`config.mk`:
```
export PLATFORM = asap7
export DESIGN_NAME = retire_stage_flat
export DESIGN_NICKNAME = d
export VERILOG_FILES = /design/src/rtl/retire_stage_if.sv /design/src/rtl/retire_stage.sv /design/src/flat_wrapper.sv
export SDC_FILE = /design/constraint.sdc
export NUM_CORES = 1
export LEC_CHECK = 0
export BUFFER_PORTS_ARGS = -buffer_cell BUFx4_ASAP7_75t_R
export CAP_MARGIN = 5
export CORE_AREA = 1 1 30.2 30.4
export CORNER = BC
export DETAILED_ROUTE_END_ITERATION = 12
export DIE_AREA = 0 0 31.2 31.4
export MAX_ROUTING_LAYER = M5
export RECOVER_POWER = 25
export SYNTH_ARGS = -nofsm -noshare
export SYNTH_HDL_FRONTEND = slang
export SYNTH_SLANG_ARGS = --single-unit
```
`constraint.sdc`:
```
# times in ps, capacitances in fF
create_clock -name clock -period 560 [get_ports clock]
set_input_delay 56 -clock clock [delete_from_list [all_inputs] [get_ports clock]]
set_output_delay 56 -clock clock [all_outputs]
set_load 3 [all_outputs]
```
`src/rtl/retire_stage_if.sv`:
```
// Retire-port and store-bus bundle between the ROB/memory side (master) and
// retire_stage (slave).
interface retire_stage_if #(
  parameter int WAYS      = 2,
  parameter int PREG_BITS = 6,
  parameter int AREG_BITS = 5,
  parameter int XLEN      = 32
);
  // Handshakes: ret_valid carries no ready, because the retire stage accepts
  // every lane it is offered in the cycle it is offered. mem_req/mem_gnt is
  // valid/ready: mem_addr/mem_data hold stable while mem_req is high, and a
  // store transfers on any cycle where mem_req and mem_gnt are both high.
  logic [WAYS-1:0]           ret_valid;
  logic [WAYS*PREG_BITS-1:0] ret_t_idx;
  logic [WAYS*PREG_BITS-1:0] ret_told_idx;
  logic [WAYS*AREG_BITS-1:0] ret_ar_idx;
  logic [WAYS-1:0]           ret_halt;
  logic [WAYS-1:0]           ret_mispredict;
  logic [WAYS*XLEN-1:0]      ret_target_pc;
  logic [WAYS-1:0]           ret_wr_mem;
  logic [WAYS*XLEN-1:0]      ret_mem_addr;
  logic [WAYS*XLEN-1:0]      ret_mem_data;
  logic                      mem_gnt;
  logic                      mem_req;
  logic [XLEN-1:0]           mem_addr;
  logic [XLEN-1:0]           mem_data;

  modport master (
    output ret_valid, ret_t_idx, ret_told_idx, ret_ar_idx, ret_halt,
           ret_mispredict, ret_target_pc, ret_wr_mem, ret_mem_addr,
           ret_mem_data, mem_gnt,
    input  mem_req, mem_addr, mem_data
  );

  modport slave (
    input  ret_valid, ret_t_idx, ret_told_idx, ret_ar_idx, ret_halt,
           ret_mispredict, ret_target_pc, ret_wr_mem, ret_mem_addr,
           ret_mem_data, mem_gnt,
    output mem_req, mem_addr, mem_data
  );
endinterface

```
`src/rtl/retire_stage.sv`:
```
// Retire stage: arch-map commit, free-list return, mispredict flush, retired
// store FIFO and halt sequencing. Define RETIRE_STATS_EN for retire counters.
module retire_stage #(
  parameter int WAYS      = 2,
  parameter int PREG_BITS = 6,
  parameter int AREG_BITS = 5,
  parameter int XLEN      = 32,
  parameter int SQ_DEPTH  = 4
) (
  input  logic                      clock,
  input  logic                      reset,
  retire_stage_if.slave             bus,
  output logic [WAYS-1:0]           arch_wr_en,
  output logic [WAYS*AREG_BITS-1:0] arch_ar_idx,
  output logic [WAYS*PREG_BITS-1:0] arch_t_idx,
  output logic [WAYS-1:0]           free_en,
  output logic [WAYS*PREG_BITS-1:0] free_idx,
  output logic                      flush,
  output logic [XLEN-1:0]           flush_pc,
  output logic                      sq_almost_full,
  output logic                      sq_overflow,
  output logic                      halted,
  output logic [1:0]                dbg_state
`ifdef RETIRE_STATS_EN
  ,
  output logic [63:0]               stat_retired,
  output logic [31:0]               stat_flushes
`endif
);

  localparam int PTR_W = (SQ_DEPTH > 1) ? $clog2(SQ_DEPTH) : 1;
  localparam int CNT_W = PTR_W + 1;
  localparam int RET_W = $clog2(WAYS + 1);

  typedef enum logic [1:0] {
    RUN        = 2'd0,
    HALT_DRAIN = 2'd1,
    HALTED     = 2'd2
  } state_e;

  state_e                    state_q;
  logic                      halted_q;
  logic [WAYS-1:0]           arch_wr_en_q, arch_wr_en_d;
  logic [WAYS*AREG_BITS-1:0] arch_ar_idx_q, arch_ar_idx_d;
  logic [WAYS*PREG_BITS-1:0] arch_t_idx_q, arch_t_idx_d;
  logic [WAYS-1:0]           free_en_q, free_en_d;
  logic [WAYS*PREG_BITS-1:0] free_idx_q, free_idx_d;
  logic                      flush_q, flush_d;
  logic [XLEN-1:0]           flush_pc_q, flush_pc_d;
  logic                      sq_overflow_q, sq_overflow_d;

  logic [XLEN-1:0]           sq_addr_q [SQ_DEPTH];
  logic [XLEN-1:0]           sq_data_q [SQ_DEPTH];
  logic [PTR_W-1:0]          wr_ptr_q, wr_ptr_d;
  logic [PTR_W-1:0]          rd_ptr_q, rd_ptr_d;
  logic [CNT_W-1:0]          count_q, count_d;

  logic                      deq;
  logic [CNT_W-1:0]          cnt_after_deq;
  logic [CNT_W-1:0]          n_enq;
  logic [RET_W-1:0]          n_ret;
  logic [WAYS-1:0]           enq_en;
  logic [PTR_W-1:0]          enq_slot [WAYS];
  logic                      halt_seen;
  logic                      stop;

  always_comb begin
    arch_wr_en_d  = '0;
    arch_ar_idx_d = '0;
    arch_t_idx_d  = '0;
    free_en_d     = '0;
    free_idx_d    = '0;
    flush_d       = 1'b0;
    flush_pc_d    = flush_pc_q;
    sq_overflow_d = sq_overflow_q;
    enq_en        = '0;
    n_enq         = '0;
    n_ret         = '0;
    halt_seen     = 1'b0;
    stop          = 1'b0;
    for (int i = 0; i < WAYS; i++) enq_slot[i] = '0;

    // The dequeue is counted before any enqueue so a same-cycle store can
    // reuse the slot the memory just drained.
    deq           = (count_q != '0) && bus.mem_gnt;
    cnt_after_deq = count_q - CNT_W'(deq);

    for (int i = 0; i < WAYS; i++) begin
      if (bus.ret_valid[i] && (state_q == RUN) && !stop) begin
        n_ret = n_ret + RET_W'(1);
        if (bus.ret_ar_idx[i*AREG_BITS +: AREG_BITS] != '0) begin
          arch_wr_en_d[i]                         = 1'b1;
          arch_ar_idx_d[i*AREG_BITS +: AREG_BITS] = bus.ret_ar_idx[i*AREG_BITS +: AREG_BITS];
          arch_t_idx_d[i*PREG_BITS +: PREG_BITS]  = bus.ret_t_idx[i*PREG_BITS +: PREG_BITS];
          free_en_d[i]                            = 1'b1;
          free_idx_d[i*PREG_BITS +: PREG_BITS]    = bus.ret_told_idx[i*PREG_BITS +: PREG_BITS];
        end
        if (bus.ret_wr_mem[i]) begin
          if ((cnt_after_deq + n_enq) < CNT_W'(SQ_DEPTH)) begin
            enq_en[i]   = 1'b1;
            enq_slot[i] = wr_ptr_q + PTR_W'(n_enq);
            n_enq       = n_enq + CNT_W'(1);
          end else begin
            sq_overflow_d = 1'b1;
          end
        end
        // Anything younger than a redirect or halt in the same group is dead.
        if (bus.ret_mispredict[i]) begin
          flush_d    = 1'b1;
          flush_pc_d = bus.ret_target_pc[i*XLEN +: XLEN];
          stop       = 1'b1;
        end
        if (bus.ret_halt[i]) begin
          halt_seen = 1'b1;
          stop      = 1'b1;
        end
      end
    end

    count_d  = cnt_after_deq + n_enq;
    wr_ptr_d = wr_ptr_q + PTR_W'(n_enq);
    rd_ptr_d = rd_ptr_q + PTR_W'(deq);
  end

  always_ff @(posedge clock) begin
    if (reset) begin
      state_q       <= RUN;
      halted_q      <= 1'b0;
      arch_wr_en_q  <= '0;
      arch_ar_idx_q <= '0;
      arch_t_idx_q  <= '0;
      free_en_q     <= '0;
      free_idx_q    <= '0;
      flush_q       <= 1'b0;
      flush_pc_q    <= '0;
      sq_overflow_q <= 1'b0;
      wr_ptr_q      <= '0;
      rd_ptr_q      <= '0;
      count_q       <= '0;
    end else begin
      arch_wr_en_q  <= arch_wr_en_d;
      arch_ar_idx_q <= arch_ar_idx_d;
      arch_t_idx_q  <= arch_t_idx_d;
      free_en_q     <= free_en_d;
      free_idx_q    <= free_idx_d;
      flush_q       <= flush_d;
      flush_pc_q    <= flush_pc_d;
      sq_overflow_q <= sq_overflow_d;
      wr_ptr_q      <= wr_ptr_d;
      rd_ptr_q      <= rd_ptr_d;
      count_q       <= count_d;
      // No enqueues happen outside RUN, so count_d == 0 means the last
      // store has been granted and nothing remains outstanding.
      case (state_q)
        RUN: begin
          if (halt_seen) state_q <= HALT_DRAIN;
        end
        HALT_DRAIN: begin
          if (count_d == '0) begin
            state_q  <= HALTED;
            halted_q <= 1'b1;
          end
        end
        HALTED: begin
          halted_q <= 1'b1;
        end
        default: begin
          state_q <= RUN;
        end
      endcase
    end
  end

  always_ff @(posedge clock) begin
    for (int i = 0; i < WAYS; i++) begin
      if (enq_en[i]) begin
        sq_addr_q[enq_slot[i]] <= bus.ret_mem_addr[i*XLEN +: XLEN];
        sq_data_q[enq_slot[i]] <= bus.ret_mem_data[i*XLEN +: XLEN];
      end
    end
  end

`ifdef RETIRE_STATS_EN
  logic [63:0] stat_retired_q;
  logic [31:0] stat_flushes_q;

  always_ff @(posedge clock) begin
    if (reset) begin
      stat_retired_q <= '0;
      stat_flushes_q <= '0;
    end else begin
      stat_retired_q <= stat_retired_q + 64'(n_ret);
      stat_flushes_q <= stat_flushes_q + 32'(flush_d);
    end
  end

  assign stat_retired = stat_retired_q;
  assign stat_flushes = stat_flushes_q;
`endif

  assign bus.mem_req     = (count_q != '0);
  assign bus.mem_addr    = bus.mem_req ? sq_addr_q[rd_ptr_q] : '0;
  assign bus.mem_data    = bus.mem_req ? sq_data_q[rd_ptr_q] : '0;
  assign sq_almost_full  = (CNT_W'(SQ_DEPTH) - count_q) < CNT_W'(WAYS);
  assign sq_overflow     = sq_overflow_q;
  assign arch_wr_en      = arch_wr_en_q;
  assign arch_ar_idx     = arch_ar_idx_q;
  assign arch_t_idx      = arch_t_idx_q;
  assign free_en         = free_en_q;
  assign free_idx        = free_idx_q;
  assign flush           = flush_q;
  assign flush_pc        = flush_pc_q;
  assign halted          = halted_q;
  assign dbg_state       = state_q;

endmodule

```
`src/flat_wrapper.sv`:
```
// flat-port wrapper written by rule: the top's interface ports become plain ports
module retire_stage_flat 
#(
  parameter int WAYS      = 2,
  parameter int PREG_BITS = 6,
  parameter int AREG_BITS = 5,
  parameter int XLEN      = 32,
  parameter int SQ_DEPTH  = 4
)
  (clock, reset, arch_wr_en, arch_ar_idx, arch_t_idx, free_en, free_idx, flush, flush_pc, sq_almost_full, sq_overflow, halted, dbg_state, bus_ret_valid, bus_ret_t_idx, bus_ret_told_idx, bus_ret_ar_idx, bus_ret_halt, bus_ret_mispredict, bus_ret_target_pc, bus_ret_wr_mem, bus_ret_mem_addr, bus_ret_mem_data, bus_mem_gnt, bus_mem_req, bus_mem_addr, bus_mem_data);
  retire_stage_if #(.WAYS(WAYS), .PREG_BITS(PREG_BITS), .AREG_BITS(AREG_BITS), .XLEN(XLEN)) bus_i ();
  input  logic clock;
  input  logic reset;
  output logic [WAYS-1:0] arch_wr_en;
  output logic [WAYS*AREG_BITS-1:0] arch_ar_idx;
  output logic [WAYS*PREG_BITS-1:0] arch_t_idx;
  output logic [WAYS-1:0] free_en;
  output logic [WAYS*PREG_BITS-1:0] free_idx;
  output logic flush;
  output logic [XLEN-1:0] flush_pc;
  output logic sq_almost_full;
  output logic sq_overflow;
  output logic halted;
  output logic [1:0] dbg_state;
  input wire logic [$bits(bus_i.ret_valid)-1:0] bus_ret_valid;
  input wire logic [$bits(bus_i.ret_t_idx)-1:0] bus_ret_t_idx;
  input wire logic [$bits(bus_i.ret_told_idx)-1:0] bus_ret_told_idx;
  input wire logic [$bits(bus_i.ret_ar_idx)-1:0] bus_ret_ar_idx;
  input wire logic [$bits(bus_i.ret_halt)-1:0] bus_ret_halt;
  input wire logic [$bits(bus_i.ret_mispredict)-1:0] bus_ret_mispredict;
  input wire logic [$bits(bus_i.ret_target_pc)-1:0] bus_ret_target_pc;
  input wire logic [$bits(bus_i.ret_wr_mem)-1:0] bus_ret_wr_mem;
  input wire logic [$bits(bus_i.ret_mem_addr)-1:0] bus_ret_mem_addr;
  input wire logic [$bits(bus_i.ret_mem_data)-1:0] bus_ret_mem_data;
  input wire logic [$bits(bus_i.mem_gnt)-1:0] bus_mem_gnt;
  output wire logic [$bits(bus_i.mem_req)-1:0] bus_mem_req;
  output wire logic [$bits(bus_i.mem_addr)-1:0] bus_mem_addr;
  output wire logic [$bits(bus_i.mem_data)-1:0] bus_mem_data;
  assign bus_i.ret_valid = bus_ret_valid;
  assign bus_i.ret_t_idx = bus_ret_t_idx;
  assign bus_i.ret_told_idx = bus_ret_told_idx;
  assign bus_i.ret_ar_idx = bus_ret_ar_idx;
  assign bus_i.ret_halt = bus_ret_halt;
  assign bus_i.ret_mispredict = bus_ret_mispredict;
  assign bus_i.ret_target_pc = bus_ret_target_pc;
  assign bus_i.ret_wr_mem = bus_ret_wr_mem;
  assign bus_i.ret_mem_addr = bus_ret_mem_addr;
  assign bus_i.ret_mem_data = bus_ret_mem_data;
  assign bus_i.mem_gnt = bus_mem_gnt;
  assign bus_mem_req = bus_i.mem_req;
  assign bus_mem_addr = bus_i.mem_addr;
  assign bus_mem_data = bus_i.mem_data;
  retire_stage #(.WAYS(WAYS), .PREG_BITS(PREG_BITS), .AREG_BITS(AREG_BITS), .XLEN(XLEN), .SQ_DEPTH(SQ_DEPTH)) u_core (.clock(clock), .reset(reset), .bus(bus_i), .arch_wr_en(arch_wr_en), .arch_ar_idx(arch_ar_idx), .arch_t_idx(arch_t_idx), .free_en(free_en), .free_idx(free_idx), .flush(flush), .flush_pc(flush_pc), .sq_almost_full(sq_almost_full), .sq_overflow(sq_overflow), .halted(halted), .dbg_state(dbg_state));
endmodule
```
==> metrics.txt, run 1 <==
Critical Path Source=u_core.count_q[1]; setup repair after global routing missed its margin=false; net count after synthesis=2305; overall power of the completed layout=a little under 0.004 W; sum of net half-perimeters after detailed placement=~4700 um; number of cells traversed by the worst hold path=2; P_sw=0.001111 W; First-pass DRT Iterations=4; net switching fraction of the power=approximately 28%; library cells used by synthesis=34; setup violators final=0; Setup Skew=slightly above 10 ps; fraction of final layout cells sized beyond drive strength 1=roughly two fifths; Clock Root Buffer=BUFx8; number of nets in the finished design=2589; count of boundary I/O pins=roughly 380; count of state elements after synthesis=between 300 and 400; number of cells produced by synthesis=2066; register area share after synthesis=approximately two fifths; share of total power in combinational logic=33.6%; remaining design rule violation count=0; area growth from synthesis to layout=18.30%; startpoint types=register; Worst-Margin Slew=263.9 ps; starting utilization of the core area=between 20 and 30%; HP Start=bus_ret_target_pc[44]; maximum level of the CTS H-tree=1; placeable core area=850.3 sq um; Max Freq=2137 MHz; quantity of I/O buffers inserted on ports=roughly 380; top fanout value on the critical path=78; part of the total power dissipated in sequential elements=45.3%; Int Power=0.002853 W; power per cell area=~13000 mW/mm^2; worst reg2reg path depth=9; share of the clock period used by the worst path=83.55%; number of rows created at floorplan=around 110; maximum capacitance violations=0; DR iter-0 viols=680; status=complete, no violations; amount of wire on M4 after detailed routing=between 800 and 900 um; M2 WL=2725 um; wirelength, routed=between 7000 and 8000 um; Die Outline Area=about 980 sq um; clock-pin slew reported for the worst setup and hold paths after clock tree synthesis=between 20 and 25 ps; async set-or-reset flop fraction in the synthesized netlist=0%; Post-synth top flop=DFFHQNx1; clock buffer depth=3; number of clock sinks=between 300 and 400; signal arrival time at the worst endpoint=around 530 ps; total track usage=between 10% and 20%; Die Wd=between 30 and 40 um; detail-routed via count per cell=7.677; sum of M3 wire segment lengths after detailed routing=3503 um; number of global-route vias before repair=about 19k; clock buffer count from CTS=20; post-CTS resize count=0; layout filler cell count=3953; maximum number of pins on one net before global-route repair=79; endpoint kind of the worst setup timing path=register; summed negative setup slack over all endpoints=0 ps; type of the worst setup path=register to register; n_diodes=0; via total after detailed routing=between 20k and 25k; Slew Limit Headroom=17.54%; final critical-path required period=between 400 and 500 ps; Avg Inst Size Synth=approximately 0.12 sq um; RR Startpoint=u_core.count_q[1]; TritonCTS clock tree=done; Peak supply drop=3.492 mV; RePlAce Congestion=around 0.6; Syn. warnings=1; DIE HEIGHT=about 31 um; commonest cells after routing, fill and taps aside=BUFx4, INVx1, DFFHQNx1; netlist area before placement=252.5 sq um; Min-Delay Path Class=input port to register; most common library cell in the layout ignoring fill and taps=BUFx4; leakage power of the design=about 190 nW; Final ANT Viol Nets=0; Max Transition Viols Final=0; wire length of the first global-routing pass=around 11000 um; clock network latency to the later pin of the worst-skew pair=roughly 74 ps; fraction of the core area covered by cells at the end of the flow=35.14%; Clk network pwr share=around a fifth; total congestion overflow=0; worst endpoint required time=623 ps; Final Hold Vio Count=0; post-detailed-route wirelength per cell=about 2.8 um
[routing by layer]
layer	up-vias	track usage [%]	share of wire (%)
M7	-	-	0
M6	0	-	0
M5	0	2.657	4.8
M4	276	2.839	11
M3	1428	17.66	47
M2	10900	19.39	37
M1	7621	-	-
[power groups by stage]
stage                     registers, W  logic [W]  clock network (W)
after floorplan                0.00181    0.00108                  0
after global placement         0.00183    0.00130                  0
after detailed placement       0.00183    0.00131                  0
after CTS                      0.00180    0.00133           0.000849
after global routing           0.00181    0.00139           0.000874
final                          0.00179    0.00133           0.000840
[through the flow]
| stage | worst slack, ps | instances | cell area, sq um | hold slack [ps] |
|---|---|---|---|---|
| finish | 92.13 | 2635 | 298.8 | 5.213 |
| floorplan | 244.1 | 2066 | 252.5 | 43.36 |
| global route | 90.35 | 2635 | 298.8 | 1.051 |
| CTS | 137.3 | 2635 | 298.8 | 0.01278 |
| detailed placement | 129.1 | 2552 | 285.1 | 44.36 |
| global placement | 135.2 | 2552 | 285.1 | 44.25 |
[sequential cells by signal, summed over array words and instances (netlist names), 2 cells and up]
signal / count
u_core.count_q: 3
u_core.rd_ptr_q: 2
u_core.sq_data_q: 128
u_core.arch_ar_idx: 10
u_core.wr_ptr_q: 2
u_core.free_idx: 12
u_core.arch_t_idx: 12
u_core.arch_wr_en: 2
u_core.sq_addr_q: 128
u_core.flush_pc: 32
u_core.dbg_state: 2
[timing repair]
item | CTS | global route
endpoints found under the hold margin | 47 | 0
setup buffers | 0 | 0
hold buffers | 47 | 0
[cell usage after synthesis, types with 2 or more instances]
master	count	area, sq um
AO22x1	128	16.80
AND3x1	17	1.487
OR3x1	259	22.66
BUFx2	141	10.28
OA211x2	320	37.32
OA21x2	71	7.246
AND4x1	4	0.4082
NAND2x1	168	14.70
INVx1	370	16.18
NOR2x2	2	0.2916
XNOR2x2	5	0.8019
AO21x1	84	7.348
NAND3x2	2	0.5832
AND2x2	39	3.412
AOI21x1	2	0.2333
DFFHQNx1	336	97.98
OA31x2	2	0.4374
BUFx6f	44	6.415
BUFx3	2	0.1750
NOR2x1	5	0.4374
AO21x2	48	4.899
FAx1	2	0.4082
NAND3x1	3	0.4811
OR5x1	2	0.2333
[path summary, 6_finish.rpt]
kind / to / slack [ps]
setup reg to reg: u_core.sq_data_q[1][30] / 92
hold / removal: u_core.flush_pc[12] / 5
setup / recovery: u_core.sq_data_q[1][30] / 92
hold reg to reg: u_core.sq_addr_q[2][1] / 45
[layout make-up]
type / count / area (sq um) / share of cell area, %
well taps: 271 / 7.902 / 2.645
flip-flops and latches: 336 / 98.01 / 32.80
multi-input cells: 1171 / 121.6 / 40.71
clock buffers: 31 / 9.375 / 3.138
repair buffers: 450 / 44.75 / 14.98
clock inverters: 5 / 0.8602 / 0.2879
inverters: 371 / 16.24 / 5.437
[kinds of logic (layout without fill, tap and decap cells)]
family	Yosys count	count (layout)	synth area share, %
adders and majority gates	2	2	0.1617
and+or+nand+nor	505	505	17.89
AOI/OAI and AO/OA	658	658	29.61
xor gates and xnor gates	6	6	0.3810
buffers and inverters	559	857	13.16
DFF	336	336	38.80
[worst max-delay path, cell delays in order, from the launching register on]
cell and delay (ps):
DFFHQNx1 68, OA31x2 34, OA31x2 21, AND3x1 51, INVx1 22, FAx1 56
NAND2x2 25, BUFx6f 26, OR3x1 47, OA211x2 28
(Power assumes the default switching activity.)
==> inputs of run 2 (changes only) <==
ABC_AREA = 1   (was not set)
clock period = 460 ps   (was 560 ps; I/O delays follow)
==> run 2 against run 1 <==
Compared with the run above: largest cell class unchanged; combinational power up 44%; worst setup slack got worse by 40 ps; sequential cell count did not move; sequential share of layout area fell by 2.2 points; via count grew 2.7%; cell count increased by 8.2%; first-iteration DRC count down 45%; sequential power is 27% higher; largest power group unchanged.
==> metrics.txt, run 2 <==
starting utilization of the core area=29.86% (+0.16 points); remaining design rule violation count=0 (unchanged); Final Hold Vio Count=0 (unchanged); cell seen most often among critical-path stages=NAND2x1; register area share after synthesis=38.59% (-0.20 points); Syn. warnings=1 (unchanged); async set-or-reset flop fraction in the synthesized netlist=0% (unchanged); Min-Delay Path Class=input port to register; RePlAce Congestion=0.6065 (-1.6%); slowest cell on the critical path=DFFHQNx1; n_diodes=0 (unchanged); maximum capacitance violations=0 (unchanged); Post-synth top flop=DFFHQNx1; number of clock sinks=336 (unchanged); most common library cell in the layout ignoring fill and taps=AO21x1; total track usage=11.66% (+0.30 points); Max Transition Viols Final=0 (unchanged); power per cell area=15780 mW/mm^2 (+19%); Worst-Margin Slew=214.4 ps (-49.45 ps); placeable core area=850.3 sq um (unchanged); DIE HEIGHT=31.40 um (unchanged); cell area reported after detailed placement=291.0 sq um (+2.1%); layout filler cell count=3878 (-1.9%); Final ANT Viol Nets=0 (unchanged); endpoint kind of the worst setup timing path=register; total congestion overflow=0 (unchanged); TritonCTS clock tree=done; post-detailed-route wirelength per cell=2.612 um (-7.3%); type of the worst setup path=register to register; First-pass DRT Iterations=4 (unchanged); number of rows created at floorplan=108 (unchanged); wire length of the first global-routing pass=11280 um (+4.1%); post-CTS resize count=0 (unchanged); clock buffer depth=3 (unchanged); wirelength, routed=7450 um (+0.35%); maximum level of the CTS H-tree=1 (unchanged); fraction of final layout cells sized beyond drive strength 1=35.49% (-6.3 points); DR iter-0 viols=374 (-45%); Slew Limit Headroom=33.00% (+15 points); Peak supply drop=3.791 mV (+8.6%); number of setup buffers added after CTS=0 (unchanged); number of hold buffers added after cts=294 (+530%); clock-pin slew reported for the worst setup and hold paths after clock tree synthesis=17 ps (-6 ps); worst reg2reg path depth=12 (+3); Worst path max stage delay=47 ps (-21 ps); netlist area before placement=253.9 sq um (+0.53%); via total after detailed routing=20.77k (+2.7%); detail-routed via count per cell=7.284 (-5.1%); leading area contributor after synthesis=DFFHQNx1; final design area excluding fillers=320.1 sq um (+7.2%); Hold WS=6.823 ps (+1.610 ps); number of cells produced by synthesis=2001 (-3.1%); count of boundary I/O pins=378 (unchanged); Die Wd=31.20 um (unchanged); clock network latency to the later pin of the worst-skew pair=73 ps (about the same); number of nets in the finished design=2810 (+8.5%); net count after synthesis=2240 (-2.8%); clock buffer count from CTS=21 (+5.0%); Avg Inst Size Synth=0.1269 sq um (+3.8%); setup violators final=0 (unchanged); ordered list of cells on the worst path=NAND2x1 -> NOR3x2 -> NAND2x1 -> NOR2x2 -> AOI21x1 -> NAND2x1 -> FAx1 -> INVx1 -> NOR2x2 -> BUFx3 -> OAI21x1 -> OAI22x1; ranking of synthesized cells by area=DFFHQNx1, AO21x1, OAI21x1, OAI22x1, AND2x2; summed negative setup slack over all endpoints=0 ps (unchanged); startpoint types=register; Max Freq=2451 MHz (+15%); most frequently used cell type in the post-synthesis netlist=AO21x1; setup repair after global routing missed its margin=false; maximum number of pins on one net before global-route repair=129 (+63%); Setup Skew=8.921 ps (-1.449 ps); overall power of the completed layout=0.005053 W (+27%); final critical-path required period=408.0 ps (-59.92 ps); top fanout value on the critical path=35 (-55%); worst endpoint required time=512 ps (-112 ps); quantity of I/O buffers inserted on ports=377 (unchanged); count of state elements after synthesis=336 (unchanged); Die Outline Area=979.7 sq um (unchanged); leakage power of the design=203.1 nW (+6.3%); number of cells traversed by the worst hold path=4 (+2); library cells used by synthesis=32 (-5.9%); number of global-route vias before repair=20.24k (+6.9%); most numerous cell types in the synthesized netlist=AO21x1, DFFHQNx1, INVx1, OAI21x1, AND2x2; commonest cells after routing, fill and taps aside=AO21x1, BUFx4, DFFHQNx1; status=complete, no violations; sum of net half-perimeters after detailed placement=4913 um (+3.7%); Synth top area share=38.59% (-0.20 points); share of the clock period used by the worst path=88.69% (+5.1 points); Clock Root Buffer=BUFx8; signal arrival time at the worst endpoint=460 ps (-72 ps); area growth from synthesis to layout=26.10%
## run 2: cell count changes in the layout (fill, tap and decap cells not counted), sizes merged, moves of 64 or more
cell | previous run | this run
OA211 | 320 | 0
AO21 | 132 | 419
BUF | 481 | 746
OR3 | 259 | 1
OAI21 | 1 | 163
NAND2 | 168 | 13
AO22 | 128 | 0
OAI22 | 0 | 128
INV | 374 | 266
NOR2 | 7 | 112
AND2 | 40 | 135
AOI21 | 2 | 73
AOI22 | 0 | 64
OA21 | 71 | 7
## run 2: path summary, 6_finish.rpt
path                                              start                 endpoint  slack, ps
worst max register to register      u_core.dbg_state[0]  u_core.sq_data_q[3][26]         52
worst min register to register  u_core.sq_addr_q[2][18]  u_core.sq_addr_q[2][18]         34
worst min-delay path               bus_ret_mem_addr[50]  u_core.sq_addr_q[3][18]          7
worst max-delay path                u_core.dbg_state[0]  u_core.sq_data_q[3][26]         52
## run 2: critical path, delay by kind of cell, from the launching register on
kind	cells	cell delay, ps
adders and majority gates	1	34
DFF	1	47
AOI/OAI and AO/OA	3	55
buffers and inverters	2	59
and+or+nand+nor	6	142
## run 2: cells by family after synthesis
group	count (synthesis)	synth area share, %
DFF	336	38.59
adders and majority gates	2	0.1608
AOI/OAI and AO/OA	887	38.49
buffers and inverters	433	10.29
and+or+nand+nor	340	12.28
xor gates and xnor gates	3	0.1895
## run 2: layer usage
| layer | global-route usage [%] | up-vias | part of all wire [%] | routed length (um) |
|---|---|---|---|---|
| M7 | - | - | 0 | 0 |
| M3 | 18.75 | 1230 | 49 | 3640 |
| M4 | 2.918 | 235 | 9.9 | 738 |
| M5 | 1.836 | 0 | 3.2 | 235 |
| M6 | - | 0 | 0 | 0 |
| M2 | 19.94 | 11330 | 38 | 2836 |
| M1 | - | 7977 | - | - |
## run 2: power by group
| group | total, W | switching, W | leakage, nW | internal (W) |
|---|---|---|---|---|
| combinational | 0.00191 | 0.000943 | 144 | 0.000969 |
| clock | 0.000867 | 0.000423 | 7.57 | 0.000444 |
| sequential | 0.00227 | 0.000316 | 51.6 | 0.00196 |
| total | 0.00505 | 0.00168 | 203 | 0.00337 |
## run 2: final cells by class
type / instances / area [sq um] / area share [%]
multi-input cells: 1232 / 129.8 / 40.53
flip-flops and latches: 336 / 98.01 / 30.61
repair buffers: 720 / 65.06 / 20.32
inverters: 260 / 11.46 / 3.580
well taps: 271 / 7.902 / 2.468
clock buffers: 26 / 7.115 / 2.222
clock inverters: 7 / 0.8456 / 0.2641
## run 2: stage by stage
step	util [%]	setup slack, ps	std cells
2_1_floorplan	-	153.1	2001
3_3_place_gp	34.22	99.61	2525
3_5_place_dp	34.22	96.02	2525
4_1_cts	37.68	89.75	2852
5_1_grt	37.65	43.57	2852
6_report	37.65	52.05	2852
==> inputs of run 3 (changes only) <==
CELL_PAD_IN_SITES_DETAIL_PLACEMENT = 0   (was not set)
CELL_PAD_IN_SITES_GLOBAL_PLACEMENT = 1   (was not set)
PLACE_DENSITY_LB_ADDON = 0.1   (was not set)
==> run 3 against run 2 <==
Compared with the run above: power rose by 1.8%; non-clock buffer count fell by 34; design area fell by 0.39%; clock power rose by 10%; first-iteration DRC count fell by 17%; via count fell by 0.46%; hold slack got worse by 2.6 ps; largest cell class unchanged.
==> metrics.txt, run 3 (same netlist as run 2, synthesis figures left out) <==
clock network latency to the later pin of the worst-skew pair=70 ps (-3 ps); n_diodes=0 (unchanged); DIE HEIGHT=31.40 um (unchanged); worst reg2reg path depth=12 (unchanged); post-detailed-route wirelength per cell=2.853 um (+9.2%); maximum number of pins on one net before global-route repair=129 (unchanged); Clock Root Buffer=BUFx8; leakage power of the design=202.5 nW (-0.28%); Slew Limit Headroom=31.72% (-1.3 points); type of the worst setup path=register to register; clock-pin slew reported for the worst setup and hold paths after clock tree synthesis=21 ps (+4 ps); number of setup buffers added after CTS=0 (unchanged); setup violators final=0 (unchanged); Final ANT Viol Nets=0 (unchanged); M4 routing resource usage after global routing=3.828% (+0.91 points); sum of net half-perimeters after detailed placement=5130 um (+4.4%); wirelength, routed=8050 um (+8.1%); count of boundary I/O pins=378 (unchanged); maximum level of the CTS H-tree=1 (unchanged); cell seen most often among critical-path stages=NAND2x1; total track usage=12.54% (+0.88 points); DR iter-0 viols=311 (-17%); quantity of I/O buffers inserted on ports=377 (unchanged); fraction of final layout cells sized beyond drive strength 1=34.77% (-0.72 points); CP top delay family=simple AND/OR/NAND/NOR gates; Hold WS=4.253 ps (-2.570 ps); Min-Delay Path Class=input port to register; top fanout value on the critical path=26 (-26%); summed negative setup slack over all endpoints=0 ps (unchanged); wire length of the first global-routing pass=11860 um (+5.1%); signal arrival time at the worst endpoint=455 ps (-5 ps); via total after detailed routing=20.68k (-0.46%); number of global-route vias before repair=19.87k (-1.8%); slowest cell on the critical path=AND2x2; First-pass DRT Iterations=6 (+2); Final Hold Vio Count=0 (unchanged); RePlAce Congestion=0.6340 (+4.5%); ordered list of cells on the worst path=NAND2x1 -> NOR3x2 -> NAND2x1 -> NOR2x2 -> AOI21x1 -> NAND2x1 -> NOR2x2 -> AND2x2 -> BUFx3 -> AOI22x1 -> BUFx2 -> OAI21x1; layout filler cell count=4236 (+9.2%); total congestion overflow=0 (unchanged); Max Transition Viols Final=0 (unchanged); commonest cells after routing, fill and taps aside=AO21x1, BUFx4, DFFHQNx1; clock buffer depth=3 (unchanged); Max Freq=2489 MHz (+1.5%); GRT busiest layer=M2; most common library cell in the layout ignoring fill and taps=AO21x1; Worst-Margin Slew=218.5 ps (+4.070 ps); startpoint types=register; Worst path max stage delay=61 ps (+14 ps); global routing M3 resource utilization=19.40% (+0.65 points); starting utilization of the core area=29.86% (unchanged); TritonCTS clock tree=done; share of the clock period used by the worst path=87.35% (-1.3 points); endpoint kind of the worst setup timing path=register; setup repair after global routing missed its margin=false; number of nets in the finished design=2776 (-1.2%); maximum capacitance violations=0 (unchanged); combined buffer and inverter count along the critical path=2 (unchanged); Die Wd=31.20 um (unchanged); placeable core area=850.3 sq um (unchanged); final critical-path required period=401.8 ps (-6.157 ps); status=complete, no violations; Peak supply drop=4.369 mV (+15%); remaining design rule violation count=0 (unchanged); number of stages on the worst setup path=12 (unchanged); number of cells traversed by the worst hold path=4 (unchanged); detail-routed via count per cell=7.328 (+0.60%); number of clock sinks=336 (unchanged); power per cell area=16130 mW/mm^2 (+2.2%); worst endpoint required time=513 ps (+2 ps); clock buffer count from CTS=21 (unchanged); number of rows created at floorplan=108 (unchanged); Setup Skew=6.406 ps (-2.515 ps); area growth from synthesis to layout=25.61%; Die Outline Area=979.7 sq um (unchanged); Global Route M2 Usage=21.81% (+1.9 points)
run 3: power breakdown:
part	internal, W	total (W)	switching (W)
clock	0.000526	0.000956	0.000430
sequential	0.00196	0.00227	0.000316
combinational	0.000967	0.00192	0.000949
total	0.00345	0.00514	0.00170
run 3: repair_timing:
action / in CTS / in global routing
hold endpoints to repair: 230 / 5
hold buffers: 258 / 5
gates resized for setup: 0 / 0
run 3: path summary, 6_finish.rpt:
| kind | startpoint | endpoint | slack, ps |
|---|---|---|---|
| worst max-delay path | u_core.dbg_state[0] | u_core.sq_addr_q[2][24] | 58 |
| worst min-delay path | bus_ret_mem_addr[42] | u_core.sq_addr_q[3][10] | 4 |
| worst max register to register | u_core.dbg_state[0] | u_core.sq_addr_q[2][24] | 58 |
| worst min register to register | u_core.sq_data_q[2][9] | u_core.sq_data_q[2][9] | 34 |
run 3: layout make-up:
type	count	area (sq um)	area share, %
sequential	336	98.01	30.73
inverter	260	11.46	3.594
multi-input combinational	1232	129.8	40.71
tap	271	7.902	2.478
clock inverter	2	0.4520	0.1417
timing repair buffer	686	62.59	19.63
clock buffer	35	8.661	2.716
run 3: layer usage:
metal | part of all wire, % | wire [um] | vias to the layer above
M1 | - | - | 7913
M2 | 41 | 3274 | 11530
M3 | 47 | 3775 | 1022
M4 | 9.4 | 757 | 210
M5 | 3.0 | 243 | 0
M6 | 0 | 0 | 0
M7 | 0 | 0 | -
run 3: worst register-to-register path: stages, from the launching register on:
cell and delay, ps:
DFFHQNx1 48, NAND2x1 33, NOR3x2 16, NAND2x1 34, NOR2x2 17, AOI21x1 20, NAND2x1 31, NOR2x2 19
AND2x2 61, BUFx3 69, AOI22x1 12, BUFx2 21, OAI21x1 6
run 3: metrics by stage:
step	cell area [sq um]	worst slack, ps	instances	utilization, %	total power [W]
6_report	318.9	58.21	2822	37.50	0.005145
5_1_grt	318.9	41.37	2822	37.50	0.005312
4_1_cts	318.7	77.80	2817	37.48	0.005180
3_5_place_dp	290.8	108.3	2522	34.20	0.004188
3_3_place_gp	290.8	111.4	2522	34.20	0.004180
2_1_floorplan	253.9	153.1	2001	-	0.003727
